**src/rtl/ps2_kbd_pkg.sv**
```systemverilog
// Shared types and constants for the PS/2 set-2 to CoCo keyboard matrix bridge.
package ps2_kbd_pkg;

  typedef enum logic [2:0] {
    ST_IDLE, ST_EXT, ST_BRK, ST_EXT_BRK, ST_SKIP
  } dec_state_e;

  typedef enum logic [1:0] {
    TX_IDLE, TX_REQ, TX_WAIT
  } tx_state_e;

  localparam logic [7:0] CODE_E0 = 8'hE0;
  localparam logic [7:0] CODE_F0 = 8'hF0;
  localparam logic [7:0] CODE_E1 = 8'hE1;
  localparam logic [7:0] CODE_AA = 8'hAA;
  localparam logic [7:0] CODE_FA = 8'hFA;
  localparam logic [7:0] CODE_FE = 8'hFE;
  localparam logic [7:0] CODE_00 = 8'h00;
  localparam logic [7:0] CODE_FF = 8'hFF;
  localparam logic [7:0] CODE_PRT1 = 8'h12;
  localparam logic [7:0] CODE_PRT2 = 8'h7C;

  typedef struct packed {
    logic       valid;
    logic [2:0] row;
    logic [2:0] col;
  } key_pos_t;

  function automatic key_pos_t kp(input logic [2:0] r, input logic [2:0] c);
    kp = '{valid: 1'b1, row: r, col: c};
  endfunction

endpackage

```
**src/rtl/ps2_scancode_lut.sv**
```systemverilog
// Combinational ROM: {extended, set-2 code} -> CoCo matrix position.
module ps2_scancode_lut
  import ps2_kbd_pkg::*;
(
  input  logic       ext_i,
  input  logic [7:0] code_i,
  output key_pos_t   pos_o
);

  always_comb begin
    // NOTE: default first so every path assigns pos_o and no latch is inferred.
    pos_o = '0;
    case ({ext_i, code_i})
      9'h054: pos_o = kp(3'd0, 3'd0);
      9'h01C: pos_o = kp(3'd0, 3'd1);
      9'h032: pos_o = kp(3'd0, 3'd2);
      9'h021: pos_o = kp(3'd0, 3'd3);
      9'h023: pos_o = kp(3'd0, 3'd4);
      9'h024: pos_o = kp(3'd0, 3'd5);
      9'h02B: pos_o = kp(3'd0, 3'd6);
      9'h034: pos_o = kp(3'd0, 3'd7);
      9'h033: pos_o = kp(3'd1, 3'd0);
      9'h043: pos_o = kp(3'd1, 3'd1);
      9'h03B: pos_o = kp(3'd1, 3'd2);
      9'h042: pos_o = kp(3'd1, 3'd3);
      9'h04B: pos_o = kp(3'd1, 3'd4);
      9'h03A: pos_o = kp(3'd1, 3'd5);
      9'h031: pos_o = kp(3'd1, 3'd6);
      9'h044: pos_o = kp(3'd1, 3'd7);
      9'h04D: pos_o = kp(3'd2, 3'd0);
      9'h015: pos_o = kp(3'd2, 3'd1);
      9'h02D: pos_o = kp(3'd2, 3'd2);
      9'h01B: pos_o = kp(3'd2, 3'd3);
      9'h02C: pos_o = kp(3'd2, 3'd4);
      9'h03C: pos_o = kp(3'd2, 3'd5);
      9'h02A: pos_o = kp(3'd2, 3'd6);
      9'h01D: pos_o = kp(3'd2, 3'd7);
      9'h022: pos_o = kp(3'd3, 3'd0);
      9'h035: pos_o = kp(3'd3, 3'd1);
      9'h01A: pos_o = kp(3'd3, 3'd2);
      9'h175: pos_o = kp(3'd3, 3'd3);
      9'h172: pos_o = kp(3'd3, 3'd4);
      9'h16B: pos_o = kp(3'd3, 3'd5);
      9'h174: pos_o = kp(3'd3, 3'd6);
      9'h029: pos_o = kp(3'd3, 3'd7);
      9'h045: pos_o = kp(3'd4, 3'd0);
      9'h016: pos_o = kp(3'd4, 3'd1);
      9'h01E: pos_o = kp(3'd4, 3'd2);
      9'h026: pos_o = kp(3'd4, 3'd3);
      9'h025: pos_o = kp(3'd4, 3'd4);
      9'h02E: pos_o = kp(3'd4, 3'd5);
      9'h036: pos_o = kp(3'd4, 3'd6);
      9'h03D: pos_o = kp(3'd4, 3'd7);
      9'h03E: pos_o = kp(3'd5, 3'd0);
      9'h046: pos_o = kp(3'd5, 3'd1);
      9'h052: pos_o = kp(3'd5, 3'd2);
      9'h04C: pos_o = kp(3'd5, 3'd3);
      9'h041: pos_o = kp(3'd5, 3'd4);
      9'h04E: pos_o = kp(3'd5, 3'd5);
      9'h049: pos_o = kp(3'd5, 3'd6);
      9'h04A: pos_o = kp(3'd5, 3'd7);
      9'h05A, 9'h15A: pos_o = kp(3'd6, 3'd0);
      9'h16C: pos_o = kp(3'd6, 3'd1);  // Home acts as CLEAR
      9'h076: pos_o = kp(3'd6, 3'd2);
      9'h011, 9'h111: pos_o = kp(3'd6, 3'd3);
      9'h014, 9'h114: pos_o = kp(3'd6, 3'd4);
      9'h005: pos_o = kp(3'd6, 3'd5);
      9'h006: pos_o = kp(3'd6, 3'd6);
      9'h012, 9'h059: pos_o = kp(3'd6, 3'd7);
      default: pos_o = '0;
    endcase
  end

endmodule

```
**src/rtl/ps2_kbd_matrix.sv**
```systemverilog
// PS/2 set-2 decoder driving a 7x8 CoCo keyboard matrix; PIA row sense readback.
// Optional keyboard reset command after rst is enabled with PS2_KBD_INIT_EN.
module ps2_kbd_matrix
  import ps2_kbd_pkg::*;
#(
  parameter logic [15:0] PREFIX_TIMEOUT = 16'd50000,
  parameter logic [2:0]  SKIP_LEN       = 3'd7
) (
  input  logic       clk,
  input  logic       rst,
  input  logic [7:0] rx_data,
  input  logic       rx_ready,
  input  logic       tx_ready,
  output logic [7:0] tx_data,
  output logic       tx_req,
  input  logic [7:0] col_sel,
  output logic [6:0] row_out,
  output logic       kbd_reset_n
);

  dec_state_e       state_q;
  logic [15:0]      timer_q;
  logic [2:0]       skip_q;
  logic [6:0][7:0]  key_down_q;
  logic             prt_q;
  key_pos_t         pos;

  ps2_scancode_lut u_lut (
    .ext_i  (state_q == ST_EXT || state_q == ST_EXT_BRK),
    .code_i (rx_data),
    .pos_o  (pos)
  );

  // prt_q remembers that the last completed code was the E0 12 half of PrtScr.
  always_ff @(posedge clk) begin
    if (rst) begin
      // NOTE: the matrix is a flop array, not RAM, so it is cleared by reset.
      state_q     <= ST_IDLE;
      timer_q     <= '0;
      skip_q      <= '0;
      key_down_q  <= '0;
      prt_q       <= 1'b0;
      kbd_reset_n <= 1'b1;
      row_out     <= 7'h7F;
    end else begin
      // NOTE: non-blocking assignments keep every register updating from old values.
      kbd_reset_n <= 1'b1;
      for (int r = 0; r < 7; r++) row_out[r] <= ~|(key_down_q[r] & ~col_sel);
      if (state_q != ST_IDLE && timer_q != 16'd0) timer_q <= timer_q - 16'd1;

      if (rx_ready) begin
        case (state_q)
          ST_IDLE: begin
            if (!(rx_data inside {CODE_E0, CODE_F0, CODE_E1})) prt_q <= 1'b0;
            case (rx_data)
              CODE_E0: begin state_q <= ST_EXT; timer_q <= PREFIX_TIMEOUT; end
              CODE_F0: begin state_q <= ST_BRK; timer_q <= PREFIX_TIMEOUT; end
              CODE_E1: begin
                state_q <= ST_SKIP;
                timer_q <= PREFIX_TIMEOUT;
                skip_q  <= SKIP_LEN;
              end
              CODE_AA, CODE_00, CODE_FF: key_down_q <= '0;
              CODE_FA, CODE_FE: ;
              default: if (pos.valid) key_down_q[pos.row][pos.col] <= 1'b1;
            endcase
          end
          ST_EXT: begin
            if (rx_data == CODE_F0) begin
              state_q <= ST_EXT_BRK;
              timer_q <= PREFIX_TIMEOUT;
            end else begin
              if (pos.valid) key_down_q[pos.row][pos.col] <= 1'b1;
              if (rx_data == CODE_PRT2 && prt_q) kbd_reset_n <= 1'b0;
              prt_q   <= (rx_data == CODE_PRT1);
              state_q <= ST_IDLE;
            end
          end
          ST_BRK, ST_EXT_BRK: begin
            if (pos.valid) key_down_q[pos.row][pos.col] <= 1'b0;
            prt_q   <= 1'b0;
            state_q <= ST_IDLE;
          end
          ST_SKIP: begin
            skip_q <= skip_q - 3'd1;
            prt_q  <= 1'b0;
            if (skip_q == 3'd1) state_q <= ST_IDLE;
          end
          default: state_q <= ST_IDLE;
        endcase
      end else if (state_q != ST_IDLE && timer_q == 16'd0) begin
        state_q <= ST_IDLE;
      end
    end
  end

`ifdef PS2_KBD_INIT_EN
  tx_state_e   tx_state_q;
  logic [19:0] tx_timer_q;
  logic        tx_retry_q;
  logic        tx_done_q;

  always_ff @(posedge clk) begin
    if (rst) begin
      tx_state_q <= TX_IDLE;
      tx_timer_q <= '0;
      tx_retry_q <= 1'b0;
      tx_done_q  <= 1'b0;
      tx_req     <= 1'b0;
      tx_data    <= 8'h00;
    end else begin
      case (tx_state_q)
        TX_IDLE: begin
          tx_req <= 1'b0;
          if (!tx_done_q) begin
            tx_done_q  <= 1'b1;
            tx_data    <= CODE_FF;
            tx_req     <= 1'b1;
            tx_state_q <= TX_REQ;
          end
        end
        TX_REQ: begin
          tx_req     <= 1'b0;
          tx_timer_q <= 20'hFFFFF;
          tx_state_q <= TX_WAIT;
        end
        TX_WAIT: begin
          if (tx_ready) begin
            tx_state_q <= TX_IDLE;
          end else if (tx_timer_q == 20'd0) begin
            if (!tx_retry_q) begin
              tx_retry_q <= 1'b1;
              tx_req     <= 1'b1;
              tx_state_q <= TX_REQ;
            end else begin
              tx_state_q <= TX_IDLE;
            end
          end else begin
            tx_timer_q <= tx_timer_q - 20'd1;
          end
        end
        default: tx_state_q <= TX_IDLE;
      endcase
    end
  end
`else
  logic unused_tx_ready;
  assign unused_tx_ready = tx_ready;
  assign tx_req  = 1'b0;
  assign tx_data = 8'h00;
`endif

endmodule

```
**config.mk**
```make
export PLATFORM = asap7
export DESIGN_NAME = ps2_kbd_matrix
export DESIGN_NICKNAME = d
export VERILOG_FILES = /design/src/rtl/ps2_kbd_pkg.sv /design/src/rtl/ps2_scancode_lut.sv /design/src/rtl/ps2_kbd_matrix.sv
export SDC_FILE = /design/constraint.sdc
export NUM_CORES = 1
export LEC_CHECK = 0
export BUFFER_PORTS_ARGS = -buffer_cell BUFx2_ASAP7_75t_R
export CAP_MARGIN = 15
export CORE_ASPECT_RATIO = 1.25
export CORE_MARGIN = 1
export CORE_UTILIZATION = 39
export CORNER = BC
export CTS_CLUSTER_SIZE = 20
export DETAILED_ROUTE_END_ITERATION = 12
export HOLD_SLACK_MARGIN = 12.0
export PLACE_DENSITY = 0.66
export SLEW_MARGIN = 5
export SYNTH_ARGS = -nofsm -noshare
export SYNTH_HDL_FRONTEND = slang
export SYNTH_SLANG_ARGS = --single-unit
```
**constraint.sdc**
```tcl
# times in ps, capacitances in fF
create_clock -name clk -period 559 [get_ports clk]
set_input_delay 55.9 -clock clk [delete_from_list [all_inputs] [get_ports clk]]
set_output_delay 55.9 -clock clk [all_outputs]
set_load 2 [all_outputs]
```
==> flow_summary.json, run 1 <==
{
  "placed_cells": 773,
  "numCtsBuffers": 9,
  "num_vias": 6359,
  "yosys.area.top_type": "DFFHQNx1",
  "setup.worst_path.start_class": "flop",
  "placement_rows": 59,
  "cts.sink_count": 87,
  "power.density_nw_per_um2": 5630,
  "pwr-share-clk_pct": 40.1,
  "synth_cell_types": 34,
  "drc_errors": 0,
  "ant_nets": 0,
  "grt_pass1_wl_um": 3030,
  "wl_m3_um": 989,
  "post-route-period-util_pct": 72.7,
  "r2r_start": "state_q[2]",
  "yosysMostFrequentCell": "DFFHQNx1",
  "firstDrtPassIters": 4,
  "r2r_slack_ps": 153,
  "slew_violations": 0,
  "root_buffer": "BUFx4",
  "hold_class": "in -> reg",
  "die_x_um": 15.0,
  "synth.avg_cell_area_um2": 0.121,
  "setup_viol_count_final": 0,
  "stdcell_count": 789,
  "coreArea_um2": 206,
  "switchingPower_mw": 0.131,
  "clk_latency_ps": 51,
  "final.setup_skew_ps": 4.12,
  "rsz0062_at_grt": "no",
  "ios": 37,
  "synthCells": 679,
  "seqPwrFrac_pct": 48.5,
  "netlist_area_um2": 82.5,
  "wl_m2_um": 730,
  "grt_max_degree": 55,
  "cts_buffer_depth": 2,
  "maxSlewHeadroom_pct": 38.9,
  "worst-path-max-fanout": 48,
  "min_delay_path_depth": 3,
  "peakVddDrop_mv": 2.54,
  "finish.utilization_pct": 41.7,
  "drt_first_iter_violations": 137,
  "finalCriticalPeriod_ps": 406,
  "wl_m4_um": 183,
  "yosys_most_used_dff": "DFFHQNx1",
  "yosys-top-cells-area": "DFFHQNx1 (31%), AO21x1 (6.3%), AND3x1 (5.7%)",
  "intPower_mw": 0.354,
  "fin_tns_setup_ps": 0,
  "crit_type": "reg -> reg",
  "critPathCaptureType": "flop",
  "fmax_mhz": 2460,
  "wl_per_cell_um": 2.47,
  "hold_violations": 0,
  "reg2regPathDepth": 8,
  "path_clk_slew_ps": 22,
  "hpwlAfterDp_um": 1340,
  "cts-resized-gates": 0,
  "hp-start": "rx_ready",
  "die_area_um2": 274,
  "cts_tree": "built",
  "critPathRequiredTime_ps": 610,
  "fin_ws_ps": 153,
  "ctsHoldBuffers": 0,
  "grt_overflow_total": 0,
  "worstReg2RegEnd": "key_down_q[54]",
  "drive_gt1_share_pct": 27.0,
  "run_status": "complete, no violations",
  "holdPathEnd": "timer_q[4]",
  "cts_setup_buffers": 0,
  "viasPerCell": 8.06,
  "htreeDepth": 3,
  "yosysSeqAreaShare_pct": 30.8,
  "asyncSetResetFlopFracSynth_pct": 0,
  "port_buffers": 26,
  "p_leak_nw": 56.7,
  "routed_wl_um": 1950,
  "synth_common_cells": "DFFHQNx1 (87), AO21x1 (59), INVx1 (58)",
  "pre_cts_ws_ps": 155,
  "swShare_pct": 27.1,
  "top_layer": "M5",
  "gp_congestion": 0.622,
  "drv_cap": 0,
  "fin_nets": 686,
  "cp.arrival_ps": 457,
  "die_h_um": 18.3,
  "initial_core_util_pct": 39.9,
  "worst_pin_slew_ps": 195,
  "ys_warn_count": 1,
  "pwr-share-comb_pct": 11.4,
  "diodes": 0,
  "yosys.area.top_type_share_pct": 30.8,
  "synth_seq_cells": 87,
  "holdWs_ps": 34.2,
  "grt_use_total_pct": 8.55,
  "area_growth_syn_to_layout_pct": 4.49,
  "grt_pass1_vias": 5813
}
==> cell type report <==
class / count / area, um2
clock buffers: 12 / 2.03
clock inverters: 4 / 0.539
fillers: 1016 / 120
inverters: 58 / 2.54
multi-input cells: 471 / 49.6
flip-flops and latches: 87 / 25.4
well taps: 118 / 3.44
tie cells: 9 / 0.394
repair buffers: 30 / 2.25
==> worst max-delay path, cell delays in order, from the launching register on <==
cell	delay, ps
DFFHQNx1	78
INVx1	33
OA211x2	48
AND2x2	26
OR4x1	26
OR5x1	34
OR5x1	41
OA211x2	66
AO22x1	35
==> cells in the final DEF (no fill, tap or decap), types with 14 or more instances in the layout <==
| cell | instances |
|---|---|
| DFFHQNx1 | 87 |
| BUFx2 | 26 |
| AND4x1 | 14 |
| NAND2x1 | 19 |
| OR3x1 | 22 |
| AND3x1 | 54 |
| NOR2x1 | 41 |
| OAI22x1 | 28 |
| AND2x2 | 38 |
| OA21x2 | 26 |
| AO21x1 | 59 |
| AO22x1 | 14 |
| INVx1 | 58 |
| OAI21x1 | 28 |
| OA211x2 | 40 |
==> metrics by stage <==
step                      power (mW)  cell area (um2)
after floorplan                0.295             82.8
after global placement         0.299             83.6
after detailed placement       0.299             83.6
after CTS                      0.484             86.2
after global routing           0.495             86.2
final                          0.485             86.2
==> flip-flops by register name (all words and copies together), names as in the netlist <==
name / cells
key_down_q: 56
kbd_reset_n: 1
skip_q: 3
timer_q: 16
prt_q: 1
row_out: 7
state_q: 3
==> how the worst max path moves through the flow <==
stage	startpoint	endpoint	slack, ps	cells past startpoint
after floorplan	rx_data[6]	key_down_q[53]	252	12
after global placement	state_q[2]	key_down_q[54]	163	8
after detailed placement	state_q[2]	key_down_q[54]	155	8
after CTS	state_q[2]	key_down_q[54]	162	8
after global routing	state_q[2]	key_down_q[17]	147	8
final	state_q[2]	key_down_q[54]	153	8
==> routing by layer <==
metal | up-vias | track usage [%]
M1 | 2389 | -
M4 | 46 | 1.98
M3 | 429 | 17.3
M5 | 0 | 2.35
M2 | 3495 | 19.9
M6 | 0 | 0
M7 | - | 0
==> power by group through the flow <==
stage          Combinational (mW)  Sequential [mW]  Clock [mW]
4_1_cts                    0.0545            0.235       0.194
5_1_grt                    0.0573            0.235       0.202
2_1_floorplan              0.0504            0.245           0
3_3_place_gp               0.0539            0.245           0
3_5_place_dp               0.0545            0.245           0
6_report                   0.0553            0.235       0.194
==> cell families after synthesis <==
group / synth area share, %
and+or+nand+nor: 28.0
xor gates and xnor gates: 2.14
AOI/OAI and AO/OA: 30.0
other: 0.0531
DFF: 30.8
buffers and inverters: 9.09
Note: power is estimated with default switching activity, not from simulation.
==> run 2: changes to the inputs <==
ABC_AREA = 1   (was default)
PLACE_DENSITY = 0.68   (was 0.66)
clock period = 350 ps   (was 559 ps; I/O delays follow)
==> flow_summary.json, run 2 <==
{
  "grt_use_total_pct": 9.00,
  "coreArea_um2": 266,
  "grt_pass1_vias": 7285,
  "placement_rows": 67,
  "final.setup_skew_ps": 3.68,
  "yosys.area.top_type": "DFFHQNx1",
  "grt_overflow_total": 0,
  "cts_setup_buffers": 0,
  "slowest_stage": "DFFHQNx1",
  "gp_congestion": 0.623,
  "synth_cell_types": 34,
  "seq_area_um2": 25.4,
  "drc_errors": 0,
  "hold_class": "in -> reg",
  "peakVddDrop_mv": 3.47,
  "fin_nets": 990,
  "setup.worst_path.start_class": "flop",
  "top_regs": "key_down_q: 56 flops, timer_q: 16 flops, row_out: 7 flops",
  "run_status": "complete, no violations",
  "fin_area_um2": 112,
  "yosys_most_used_dff": "DFFHQNx1",
  "clk_latency_ps": 51,
  "synth.avg_cell_area_um2": 0.111,
  "worst-path-max-fanout": 21,
  "die_h_um": 20.4,
  "initial_core_util_pct": 39.7,
  "post_dp_cell_area_um2": 110,
  "cts_tree": "built",
  "critPathRequiredTime_ps": 388,
  "fin_tns_setup_ps": 0,
  "fmax_mhz": 2910,
  "maxSlewHeadroom_pct": 31.7,
  "port_buffers": 26,
  "viasPerCell": 7.14,
  "wl_m4_um": 192,
  "diodes": 0,
  "yosys.area.top_type_share_pct": 24.0,
  "wl_per_cell_um": 2.23,
  "netlist_area_um2": 106,
  "worst_pin_slew_ps": 219,
  "grt_pass1_wl_um": 3850,
  "setup_viol_count_final": 0,
  "worst-path-buf-inv": 4,
  "firstDrtPassIters": 4,
  "path_clk_slew_ps": 22,
  "synth_seq_cells": 87,
  "cts_buffer_depth": 2,
  "asyncSetResetFlopFracSynth_pct": 0,
  "cp.arrival_ps": 382,
  "cpPeakStageDelay_ps": 49,
  "grt_max_degree": 47,
  "ys_warn_count": 1,
  "root_buffer": "BUFx4",
  "p_leak_nw": 74.1,
  "crit_type": "reg -> reg",
  "ios": 37,
  "slew_violations": 0,
  "power_mw": 0.797,
  "cts.sink_count": 87,
  "critPathCaptureType": "flop",
  "num_vias": 7920,
  "die_area_um2": 341,
  "largest_register_ff_count": 56,
  "crit_chain": "INVx2 -> NAND2x2 -> INVx3 -> NAND2x2 -> NOR2x2 -> NOR2x1 -> NAND2x1 -> INVx1 -> NAND2x1 -> NOR2x1 -> NAND2x1 -> OAI21x1 -> BUFx6f -> NAND2x1 -> AOI21x1",
  "drv_cap": 0,
  "drive_gt1_share_pct": 17.4,
  "final_cell_mix": "NAND2x1 (205), INVx1 (124), NOR2x1 (102)",
  "ant_nets": 0,
  "rsz0062_at_grt": "no",
  "synth_common_cells": "NAND2x1 (205), INVx1 (124), NOR2x1 (102)",
  "yosys-top-cells-area": "DFFHQNx1 (24%), NAND2x1 (17%), AOI21x1 (11%)",
  "finalCriticalPeriod_ps": 344,
  "wl_m3_um": 1310,
  "power.density_nw_per_um2": 7080,
  "cpLargestDelayFamily": "simple AND/OR/NAND/NOR gates",
  "routed_wl_um": 2470,
  "synthCells": 950,
  "numCtsBuffers": 9,
  "hpwlAfterDp_um": 1870,
  "htreeDepth": 3,
  "post-route-period-util_pct": 98.2,
  "cp_common_cell": "NAND2x1",
  "wl_m2_um": 906,
  "yosysMostFrequentCell": "NAND2x1",
  "regMostFlops": "key_down_q",
  "n_fill_cell": 1424,
  "ctsHoldBuffers": 0,
  "cts-resized-gates": 0,
  "drt_first_iter_violations": 130,
  "hold_violations": 0,
  "final_common_cell": "NAND2x1",
  "yosysSeqAreaShare_pct": 24.0,
  "multi_input_area_um2": 70.0,
  "area_growth_syn_to_layout_pct": 6.52,
  "die_x_um": 16.7
}
==> run 2: worst paths after layout <==
check / from / to / slack, ps / cells after the start
hold reg to reg: timer_q[1] / timer_q[1] / 45 / 2
setup / recovery: state_q[0] / key_down_q[42] / 6 / 15
setup reg to reg: state_q[0] / key_down_q[42] / 6 / 15
hold / removal: rst / key_down_q[54] / 14 / 2
==> run 2: through the flow <==
| stage | setup slack (ps) | utilization, % | hold slack [ps] | instances |
|---|---|---|---|---|
| after floorplan | 65.0 | - | 43.0 | 958 |
| after global placement | 26.1 | 41.4 | 43.8 | 1093 |
| after detailed placement | 24.4 | 41.4 | 44.4 | 1093 |
| after CTS | 21.4 | 42.3 | 12.4 | 1109 |
| after global routing | 3.53 | 42.3 | 13.0 | 1109 |
| final | 6.19 | 42.3 | 14.0 | 1109 |
==> run 2: power by group <==
part	switching [mW]	total [mW]	internal [mW]
Sequential	0.000916	0.375	0.374
Combinational	0.0876	0.117	0.0293
Clock	0.156	0.305	0.149
==> run 2: final cells by class <==
cell class	instances	share of cell area, %
Inverter	136	5.48
Timing Repair Buffer	48	3.66
Sequential cell	87	22.6
Clock buffer	11	1.59
Clock inverter	5	0.648
Tie cell	9	0.350
Tap cell	134	3.47
Multi-Input combinational cell	679	62.2
==> run 2: logic make-up (layout without fill, tap and decap cells) <==
| logic type | after synthesis | in the layout | share of synthesized area, % |
|---|---|---|---|
| buf+inv | 183 | 200 | 9.64 |
| xor+xnor | 3 | 3 | 0.456 |
| compound gates | 282 | 282 | 30.7 |
| simple gates | 394 | 394 | 35.1 |
| other cells | 1 | 9 | 0.0414 |
| flops | 87 | 87 | 24.0 |
==> run 2: layer usage <==
metal  vias up  global-route usage, %  share of wire [%]
M5           0                   1.99                2.2
M7           -                      0                  0
M4          52                   1.86                7.8
M6           0                      0                  0
M2        4338                   19.7                 37
M1        3118                      -                  -
M3         412                   19.7                 53
